File: src/rtl/tty_write_controller.sv
// Terminal write sequencer: turns an accepted byte stream into character-buffer
// cell writes and cursor moves, including row and full-screen blanking.
module tty_write_controller #(
    parameter int CHAR_HORZ_CNT  = 16,
    parameter int CHAR_VERT_CNT  = 2,
    parameter int CHAR_HORZ_W    = $clog2(CHAR_HORZ_CNT),
    parameter int CHAR_VERT_W    = $clog2(CHAR_VERT_CNT),
    parameter int CLEAR_ON_RESET = 1
) (
    input  logic                   clk,
    input  logic                   rst,
    input  logic                   in_valid,
    input  logic [7:0]             in_data,
    output logic                   in_ready,
    output logic [CHAR_HORZ_W-1:0] char_hpos,
    output logic [CHAR_VERT_W-1:0] char_vpos,
    output logic                   char_write_en,
    output logic [7:0]             char_symbol,
    output logic                   cursor_en,
    output logic [CHAR_HORZ_W-1:0] cursor_hpos,
    output logic [CHAR_VERT_W-1:0] cursor_vpos,
    output logic                   busy
);

    localparam logic [CHAR_HORZ_W-1:0] LAST_H = CHAR_HORZ_W'(CHAR_HORZ_CNT - 1);
    localparam logic [CHAR_VERT_W-1:0] LAST_V = CHAR_VERT_W'(CHAR_VERT_CNT - 1);
    localparam logic [7:0]             SPACE  = 8'h20;

    typedef enum logic [1:0] {
        IDLE,
        CLEAR_ROW,
        CLEAR_ALL
    } state_t;

    state_t                 state, state_next;
    logic [CHAR_HORZ_W-1:0] clr_h, clr_h_next;
    logic [CHAR_VERT_W-1:0] clr_v, clr_v_next;
    logic [CHAR_HORZ_W-1:0] cur_h_next;
    logic [CHAR_VERT_W-1:0] cur_v_next;
    logic                   wr_en_next;
    logic [CHAR_HORZ_W-1:0] wr_h_next;
    logic [CHAR_VERT_W-1:0] wr_v_next;
    logic [7:0]             sym_next;
    logic                   line_adv;

    assign in_ready = (state == IDLE);
    assign busy     = (state != IDLE);

    always_comb begin
        state_next = state;
        clr_h_next = clr_h;
        clr_v_next = clr_v;
        cur_h_next = cursor_hpos;
        cur_v_next = cursor_vpos;
        wr_en_next = 1'b0;
        wr_h_next  = char_hpos;
        wr_v_next  = char_vpos;
        sym_next   = char_symbol;
        line_adv   = 1'b0;

        case (state)
            IDLE: begin
                if (in_valid) begin
                    if (in_data >= 8'h20 && in_data <= 8'h7E) begin
                        wr_en_next = 1'b1;
                        wr_h_next  = cursor_hpos;
                        wr_v_next  = cursor_vpos;
                        sym_next   = in_data;
                        if (cursor_hpos == LAST_H) begin
                            cur_h_next = '0;
                            line_adv   = 1'b1;
                        end else begin
                            cur_h_next = cursor_hpos + 1'b1;
                        end
                    end else begin
                        case (in_data)
                            8'h0D: cur_h_next = '0;
                            8'h0A: begin
                                cur_h_next = '0;
                                line_adv   = 1'b1;
                            end
                            8'h08: begin
                                if (cursor_hpos != '0) begin
                                    cur_h_next = cursor_hpos - 1'b1;
                                    wr_en_next = 1'b1;
                                    wr_h_next  = cursor_hpos - 1'b1;
                                    wr_v_next  = cursor_vpos;
                                    sym_next   = SPACE;
                                end
                            end
                            8'h0C: begin
                                state_next = CLEAR_ALL;
                                cur_h_next = '0;
                                cur_v_next = '0;
                                clr_h_next = '0;
                                clr_v_next = '0;
                            end
                            default: ;
                        endcase
                    end
                    // Rows wrap instead of scrolling; the new row is blanked before accepting more input.
                    if (line_adv) begin
                        cur_v_next = (cursor_vpos == LAST_V) ? '0 : cursor_vpos + 1'b1;
                        clr_h_next = '0;
                        state_next = CLEAR_ROW;
                    end
                end
            end

            CLEAR_ROW: begin
                wr_en_next = 1'b1;
                wr_h_next  = clr_h;
                wr_v_next  = cursor_vpos;
                sym_next   = SPACE;
                if (clr_h == LAST_H) begin
                    clr_h_next = '0;
                    state_next = IDLE;
                end else begin
                    clr_h_next = clr_h + 1'b1;
                end
            end

            CLEAR_ALL: begin
                wr_en_next = 1'b1;
                wr_h_next  = clr_h;
                wr_v_next  = clr_v;
                sym_next   = SPACE;
                if (clr_h == LAST_H) begin
                    clr_h_next = '0;
                    if (clr_v == LAST_V) begin
                        clr_v_next = '0;
                        cur_h_next = '0;
                        cur_v_next = '0;
                        state_next = IDLE;
                    end else begin
                        clr_v_next = clr_v + 1'b1;
                    end
                end else begin
                    clr_h_next = clr_h + 1'b1;
                end
            end

            default: state_next = IDLE;
        endcase
    end

    always_ff @(posedge clk) begin
        if (rst) begin
            state         <= (CLEAR_ON_RESET != 0) ? CLEAR_ALL : IDLE;
            clr_h         <= '0;
            clr_v         <= '0;
            cursor_hpos   <= '0;
            cursor_vpos   <= '0;
            char_write_en <= 1'b0;
            char_hpos     <= '0;
            char_vpos     <= '0;
            char_symbol   <= '0;
            cursor_en     <= 1'b0;
        end else begin
            state         <= state_next;
            clr_h         <= clr_h_next;
            clr_v         <= clr_v_next;
            cursor_hpos   <= cur_h_next;
            cursor_vpos   <= cur_v_next;
            char_write_en <= wr_en_next;
            char_hpos     <= wr_h_next;
            char_vpos     <= wr_v_next;
            char_symbol   <= sym_next;
            cursor_en     <= (state_next == IDLE);
        end
    end

endmodule
File: config.mk
export PLATFORM = asap7
export DESIGN_NAME = tty_write_controller
export DESIGN_NICKNAME = d
export VERILOG_FILES = /design/src/rtl/tty_write_controller.sv
export SDC_FILE = /design/constraint.sdc
export NUM_CORES = 1
export LEC_CHECK = 0
export ABC_AREA = 1
export BUFFER_PORTS_ARGS = -buffer_cell BUFx4_ASAP7_75t_R
export CAP_MARGIN = 30
export CORE_ASPECT_RATIO = 0.6
export CORE_UTILIZATION = 52
export CORNER = TC
export DETAILED_ROUTE_END_ITERATION = 10
export PLACE_DENSITY = 0.81
export SYNTH_ARGS = -nofsm -noshare
export SYNTH_HDL_FRONTEND = slang
export SYNTH_SLANG_ARGS = --single-unit
File: constraint.sdc
# times in ps, capacitances in fF
create_clock -name clk -period 278 [get_ports clk]
set_input_delay 55.6 -clock clk [delete_from_list [all_inputs] [get_ports clk]]
set_output_delay 55.6 -clock clk [all_outputs]
set_load 1 [all_outputs]
==> results.cfg, run 1 <==
[hold_path]
whs_endpoint = char_symbol[2]
hp-class = in -> reg
min_delay_path_depth = 3
min-delay-start = in_data[2]

[synthesis]
syn-num-nets = 269
synthAdderAreaFrac_pct = 0
synth_comb_area_leader = simple AND/OR/NAND/NOR gates
synth_compound_area_share_pct = 22.0
synth_ff_type = DFFHQNx1
mappedNetlistArea_um2 = 29.7
synthCells = 258
async_flop_share_pct = 0
ys_seq_area_share_pct = 25.5
synth_seq_cells = 26
synth_warnings = 1
synth_xor_area_share_pct = 3.24
synthSimpleGateAreaFrac_pct = 37.9
synth_cell_type_count = 34
avgSynthCellArea_um2 = 0.115

[sta]
finalCritPeriodShare_pct = 97.1
fin_crit_ps = 270
slew_violations = 0
setup_ws_ps = 8.16
max-slew-margin-rel_pct = 77.4
fmax_ghz = 3.71
fin_setup_tns_ps = 0
grt_setup_unrepaired = false
tightest_slew_ps = 72.3
finalSetupViolations = 0
hold_ws_ps = 29.6
final_hold_viol_count = 0
fin_skew_ps = 5.73

[clock_tree]
ctsResizeCount = 0
clockBufferDepth = 2
cts_tree = built
cts_htree_levels = 1
insertion_delay_ps = 53
path_clk_slew_ps = 49
cts_hold_buffers = 0
cts-root-buf = BUFx2
clock_sinks = 26
cts_buffers = 3
cts_setup_buffers = 0

[layout]
syn_to_final_growth_pct = 21.2
utilization_pct = 65.4
drive_gt1_share_pct = 31.3
final_cell_mix = 42 x NAND2x1, 41 x INVx1, 37 x NOR2x1
stdcell_area_um2 = 36.1
final_cells = 355
final_common_cell = NAND2x1
diodes = 0
final_nets = 325

[drt]
drcViolationCount = 0
drtPass1Iterations = 3
wirelength_um = 555
ant_nets = 0
wl_per_cell_um = 1.56
avgViaCountPerCell = 6.10
vias = 2165
drt_iter0_drc = 37

[critical_path]
worstReg2RegEnd = clr_h[1]
crit_required_ps = 222
r2r_slack_ps = 14
critPathLaunchType = register
arrival_ps = 214
cp_max_fo = 9
r2r_cells = 8
cp-end-kind = output pin
regToRegStartpoint = state[1]
path_class = reg -> out

[place]
dp_hpwl_um = 474
io_buffers = 31
dp_worst_setup_slack_ps = 0.924
gp_congestion = 0.539
dp_cells = 351
dpl_cell_area_um2 = 35.8

[pwr]
power.density_nw_per_um2 = 5480
irDropWorstVdd_mv = 2.78
power_mw = 0.198
p_leak_nw = 37.6

[die]
core_area_um2 = 55.1
die_y_um = 7.86
initial_core_util_pct = 54.0
num_rows = 21
die_w_um = 11.8
die_area_um2 = 92.4
ios = 33

[status]
status = finished clean

[global_routing]
grt_usage_pct = 7.83
first_global_vias = 2095
grt-ovfl-total = 0
grt_pass1_wl_um = 928
grt_max_degree = 24

[flow_run]
maxCapViolations = 0
-- cell usage after synthesis, types with 5 or more instances --
cell / count / area [µm²]
INVx1: 41 / 1.79
AOI21x1: 19 / 2.22
XOR2x2: 5 / 0.802
DFFHQNx1: 26 / 7.58
AND2x2: 5 / 0.437
NOR2x1: 37 / 3.24
NOR2x2: 5 / 0.729
AO21x1: 10 / 0.875
OAI21x1: 21 / 2.45
NAND3x1: 8 / 1.28
NAND2x1: 42 / 3.67
-- worst max-delay path: stages, from the launching register on --
cell and delay (ps):
DFFHQNx1 71, AND2x4 29, BUFx3 29, BUFx4 33
-- report_power, final --
group / switching (mW) / internal, mW
clock: 0.0361 / 0.0129
combinational: 0.0200 / 0.0156
sequential: 0.00158 / 0.111
total: 0.0577 / 0.140
-- cell type report --
type,instances,area [µm²]
Timing Repair Buffer,61,5.96
Multi-Input combinational cell,175,18.8
Tap cell,42,1.22
Fill cell,298,19.1
Tie cell,1,0.0437
Clock inverter,1,0.0729
Clock buffer,3,0.219
Sequential cell,26,7.58
Inverter,46,2.19
-- worst max path at each step --
stage	slack, ps	end	startpoint
6_report	8	in_ready	state[1]
5_1_grt	0.1	in_ready	state[1]
4_1_cts	9	in_ready	state[1]
3_5_place_dp	0.9	char_hpos[1]	in_data[6]
3_3_place_gp	4	char_hpos[2]	in_data[6]
2_1_floorplan	4	cursor_hpos[3]	state[0]
-- registers in the layout, summed over array words and instances, names as in the netlist, 2 cells and up --
register	count
char_hpos	4
clr_h	4
state	2
char_symbol	7
cursor_hpos	4
-- per-layer routing --
metal  vias up  wire length [µm]  GRT usage [%]
M4          20                71           2.76
M6           0                 0              0
M2        1123               245           20.2
M3         117               223           13.7
M5           0                15           1.67
M1         905                 -              -
M7           -                 0              0
-- cell families after synthesis --
kind of cell / Yosys count
flops: 26
buf+inv: 56
xor+xnor: 6
simple gates: 111
compound gates: 58
other cells: 1
No activity file was read; power rests on OpenSTA's default activity.
==> inputs of run 2 (changes only) <==
--- a/config.mk
+++ b/config.mk
@@ -5,14 +5,14 @@
 export SDC_FILE = /design/constraint.sdc
 export NUM_CORES = 1
 export LEC_CHECK = 0
-export ABC_AREA = 1
 export BUFFER_PORTS_ARGS = -buffer_cell BUFx4_ASAP7_75t_R
 export CAP_MARGIN = 30
 export CORE_ASPECT_RATIO = 0.6
-export CORE_UTILIZATION = 52
+export CORE_UTILIZATION = 57
 export CORNER = TC
 export DETAILED_ROUTE_END_ITERATION = 10
-export PLACE_DENSITY = 0.81
+export PLACE_DENSITY = 0.84
+export SLEW_MARGIN = 25
 export SYNTH_ARGS = -nofsm -noshare
 export SYNTH_HDL_FRONTEND = slang
 export SYNTH_SLANG_ARGS = --single-unit
==> constraint.sdc (replaced) <==
# times in ps, capacitances in fF
create_clock -name clk -period 300 [get_ports clk]
set_input_delay 60 -clock clk [delete_from_list [all_inputs] [get_ports clk]]
set_output_delay 60 -clock clk [all_outputs]
set_load 1 [all_outputs]
==> results.cfg, run 2 <==
[synthesis]
ys_seq_area_share_pct = 26.1
synth_warnings = 1
yosysTopAreaCell = DFFHQNx1
synth_cell_type_count = 40
yosysMostFrequentCell = INVx1
ys_top_cells_by_area = DFFHQNx1 26%, OA21x2 8.8%, AO31x2 5.6%
ys_top_cells_by_count = 34 x INVx1, 26 x DFFHQNx1, 25 x OA21x2
avgSynthCellArea_um2 = 0.121
mappedNetlistArea_um2 = 29.0
async_flop_share_pct = 0
synthCells = 239
synth_ff_type = DFFHQNx1
synth_top_cell_area_share_pct = 26.1
synth_seq_cells = 26
syn-num-nets = 250

[layout]
diodes = 0
syn_to_final_growth_pct = 16.5
largest_reg_flops = 7
largest-register = char_symbol
final_common_cell = INVx1
stdcell_area_um2 = 33.8
final_cell_mix = 34 x INVx1, 31 x BUFx4, 26 x DFFHQNx1
drive_gt1_share_pct = 44.7
final_nets = 287

[global_routing]
grt_pass1_wl_um = 957
grt_usage_pct = 8.68
grt-ovfl-total = 0
first_global_vias = 2120
grt_max_degree = 19

[drt]
drt_iter0_drc = 63
wirelength_um = 596
ant_nets = 0
drcViolationCount = 0
wl_m2_um = 241
avgViaCountPerCell = 7.42
wl_per_cell_um = 1.89
wl_m4_um = 78
vias = 2337
wl_m3_um = 262
drtPass1Iterations = 4

[sta]
grt_setup_unrepaired = false
fin_skew_ps = 6.59
hold_ws_ps = 23.6
fin_crit_ps = 290
finalSetupViolations = 0
tightest_slew_ps = 119
finalCritPeriodShare_pct = 96.7
final_hold_viol_count = 0
fmax_ghz = 3.45
max-slew-margin-rel_pct = 62.8
slew_violations = 0

[flow_run]
maxCapViolations = 0

[clock_tree]
path_clk_slew_ps = 50
cts_setup_buffers = 0
cts_hold_buffers = 0
cts_tree = built
insertion_delay_ps = 54
clockBufferDepth = 2
clock_sinks = 26
cts_htree_levels = 1
cts_buffers = 3
cts-root-buf = BUFx2

[die]
num_rows = 20
die_w_um = 11.2
initial_core_util_pct = 58.5
ios = 33
die_area_um2 = 84.4
core_area_um2 = 49.6
die_y_um = 7.53

[place]
gp_congestion = 0.523
io_buffers = 31
dp_hpwl_um = 473
dpl_cell_area_um2 = 33.5

[critical_path]
arrival_ps = 230
crit_required_ps = 240
regToRegStartpoint = state[1]
cp_max_fo = 11
path_class = reg -> out
cp-startpoint = state[1]
critPathLaunchType = register
cp-end-kind = output pin

[pwr]
p_leak_nw = 35.8
irDropWorstVdd_mv = 2.17
power.density_nw_per_um2 = 5380

[hold_path]
min-delay-start = rst
hp-class = in -> reg

[status]
status = finished clean
[run 2: changes by cell type after synthesis, sizes merged, moves of 14 or more]
cell   previous run  this run
OA21              4        25
OAI21            21         7
NOR2             42        10
NAND2            45         7
[run 2: worst max-delay path: stages, from the launching register on]
cell and delay [ps]:
DFFHQNx1 63, AND2x2 36, INVx1 16, BUFx3 30, BUFx4 31
[run 2: report_power, final]
group	switching, mW	total [mW]	internal, mW
sequential	0.00106	0.104	0.103
combinational	0.0164	0.0318	0.0154
clock	0.0340	0.0459	0.0119
[run 2: routing by layer]
layer | vias up | GRT usage, % | share of wire, %
M1 | 927 | - | -
M2 | 1214 | 22.6 | 40
M3 | 170 | 15.5 | 44
M4 | 26 | 3.28 | 13
M5 | 0 | 1.30 | 2.2
M6 | 0 | 0 | 0
M7 | - | 0 | 0
[run 2: cells by family after synthesis]
kind of cell              Yosys count  synth area share, %
AOI/OAI and AO/OA                  78                 35.0
xor gates and xnor gates            3                 1.66
buffers and inverters              56                 12.0
DFF                                26                 26.1
other                               1                0.151
and+or+nand+nor                    75                 25.1
[run 2: area by class of cell]
| type | instances | area [µm²] |
|---|---|---|
| Tie cell | 1 | 0.0437 |
| Timing Repair Buffer | 54 | 5.32 |
| Tap cell | 40 | 1.17 |
| Clock inverter | 1 | 0.0729 |
| Clock buffer | 3 | 0.219 |
| Inverter | 34 | 1.49 |
| Fill cell | 264 | 15.8 |
| Sequential cell | 26 | 7.58 |
| Multi-Input combinational cell | 156 | 17.9 |
[run 2: worst paths after layout]
check                    to  slack [ps]  depth (start not counted)
max                    busy          10                          4
min          cursor_hpos[0]          24                          2
max reg2reg  char_symbol[3]          15                          7
min reg2reg  char_symbol[5]          59                          1
[run 2: metrics by stage]
step,TNS [ps],util [%],setup slack [ps],std cells,total power [mW]
2_1_floorplan,0,-,4.87,239,0.130
3_3_place_gp,-48.0,67.6,-5.68,311,0.140
3_5_place_dp,-77.7,67.6,-7.86,311,0.140
4_1_cts,0,68.1,10.0,315,0.181
5_1_grt,0,68.2,1.77,315,0.185
6_report,0,68.2,9.84,315,0.182
[run 2: timing repair]
| action | 4_1_cts | 5_1_grt |
|---|---|---|
| resized for setup | 0 | 1 |
| endpoints found under the hold margin | 0 | 0 |
| endpoints found under the setup margin | 0 | 1 |
==> inputs of run 3 (changes only) <==
--- a/config.mk
+++ b/config.mk
@@ -8,10 +8,11 @@
 export BUFFER_PORTS_ARGS = -buffer_cell BUFx4_ASAP7_75t_R
 export CAP_MARGIN = 30
 export CORE_ASPECT_RATIO = 0.6
-export CORE_UTILIZATION = 57
+export CORE_MARGIN = 2
+export CORE_UTILIZATION = 52
 export CORNER = TC
 export DETAILED_ROUTE_END_ITERATION = 10
-export PLACE_DENSITY = 0.84
+export PLACE_DENSITY = 0.81
 export SLEW_MARGIN = 25
 export SYNTH_ARGS = -nofsm -noshare
 export SYNTH_HDL_FRONTEND = slang
==> constraint.sdc (replaced) <==
# times in ps, capacitances in fF
create_clock -name clk -period 240 [get_ports clk]
set_input_delay 48 -clock clk [delete_from_list [all_inputs] [get_ports clk]]
set_output_delay 48 -clock clk [all_outputs]
set_load 1 [all_outputs]
==> results.cfg, run 3 (synthesized netlist as in run 2, its figures left out) <==
[status]
status = finished, violations left
failed_checks = negative setup slack

[drt]
wl_m4_um = 120
wl_m3_um = 375
drcViolationCount = 0
drtPass1Iterations = 4
drt_iter0_drc = 58
vias = 2792
ant_nets = 0
wl_per_cell_um = 2.17
top_layer = M5
avgViaCountPerCell = 7.47
wl_m2_um = 296
wirelength_um = 811

[clock_tree]
cts_tree = built
cts_htree_levels = 1
cts-root-buf = BUFx2
insertion_delay_ps = 54
clock_sinks = 26
path_clk_slew_ps = 50
cts_buffers = 3
cts_hold_buffers = 0
clockBufferDepth = 2

[sta]
final_hold_viol_count = 0
finalCritPeriodShare_pct = 112
fin_skew_ps = 6.97
fin_crit_ps = 268
setup_ws_ps = -28.4
max-slew-margin-rel_pct = 77.2
fmax_ghz = 3.73
tightest_slew_ps = 72.8
fin_setup_tns_ps = -448
grt_setup_unrepaired = true
slew_violations = 0
finalSetupViolations = 23

[critical_path]
critPathLaunchType = register
path_class = reg -> reg
cp-end-kind = register
crit_required_ps = 282
arrival_ps = 311
cp_max_fo = 7

[place]
dpl_cell_area_um2 = 36.6
io_buffers = 31
dp_hpwl_um = 552
gp_congestion = 0.564
dp_cells = 339

[layout]
stdcell_area_um2 = 41.2
final_cell_mix = 56 x BUFx3, 28 x INVx1, 28 x BUFx4
syn_to_final_growth_pct = 42.2
final_cells = 374
largest-register = char_symbol
drive_gt1_share_pct = 57.8
multi_input_area_um2 = 18.5
n_fill_cell = 242
final_nets = 346
seq_area_um2 = 7.58
diodes = 0
largest_reg_flops = 7
final_common_cell = BUFx3
utilization_pct = 79.9

[die]
ios = 33
die_w_um = 13.6
num_rows = 20
core_area_um2 = 51.6
die_y_um = 9.79
initial_core_util_pct = 56.2
die_area_um2 = 134

[hold_path]
hp-class = in -> reg

[global_routing]
grt_max_degree = 16
grt-ovfl-total = 0
grt_pass1_wl_mm = 1.18
first_global_vias = 2368
grt_usage_pct = 6.80

[flow_run]
maxCapViolations = 0

[pwr]
p_leak_nw = 53.8
power_mw = 0.234
power.density_nw_per_um2 = 5670
irDropWorstVdd_mv = 3.37
## run 3: cell types whose count changed in the layout (fill, tap and decap cells not counted), moves of 3 or more
cell,delta
BUFx3,+36
INVx1,-6
BUFx6f,+21
INVx3,+3
BUFx4,-3
## run 3: final timing paths
check,from,to,slack [ps],depth (start not counted)
min reg2reg,char_vpos,char_vpos,59,1
min,rst,cursor_hpos[0],12,2
max,state[0],char_hpos[3],-28,7
max reg2reg,state[0],char_hpos[3],-28,7
## run 3: layout make-up
type / count / share of cell area, %
Sequential cell: 26 / 18.4
Timing Repair Buffer: 112 / 29.1
Clock inverter: 1 / 0.177
Tap cell: 40 / 2.83
Tie cell: 1 / 0.106
Inverter: 34 / 4.17
Multi-Input combinational cell: 157 / 44.8
Clock buffer: 3 / 0.530
## run 3: timing repair
item | 4_1_cts | 5_1_grt
endpoints found under the setup margin | 25 | 30
resized for setup | 25 | 18
gates cloned | 0 | 1
pin swaps | 17 | 22
setup buffers | 20 | 10
## run 3: metal layers
metal	vias to the layer above	global-route usage [%]
M1	1048	-
M2	1463	16.6
M3	250	12.3
M4	31	3.04
M5	0	1.24
M6	0	0
M7	-	0
## run 3: power breakdown
part / internal [mW] / switching, mW
Combinational: 0.0237 / 0.0228
Clock: 0.0149 / 0.0425
Sequential: 0.129 / 0.000990
Total: 0.168 / 0.0663
## run 3: worst max-delay path: stages (launching register included)
cell and delay [ps]:
DFFHQNx1 69, AND2x4 26, INVx3 8, BUFx6f 19
BUFx6f 18, OR4x2 57, NAND2x2 26, OA211x2 31
## run 3: per-stage QoR
| step | setup slack, ps | hold slack, ps |
|---|---|---|
| after floorplan | -38.7 | 56.5 |
| after global placement | -53.1 | 59.0 |
| after detailed placement | -56.0 | 60.1 |
| after CTS | -19.9 | 12.8 |
| after global routing | -32.4 | 12.7 |
| final | -28.4 | 12.3 |
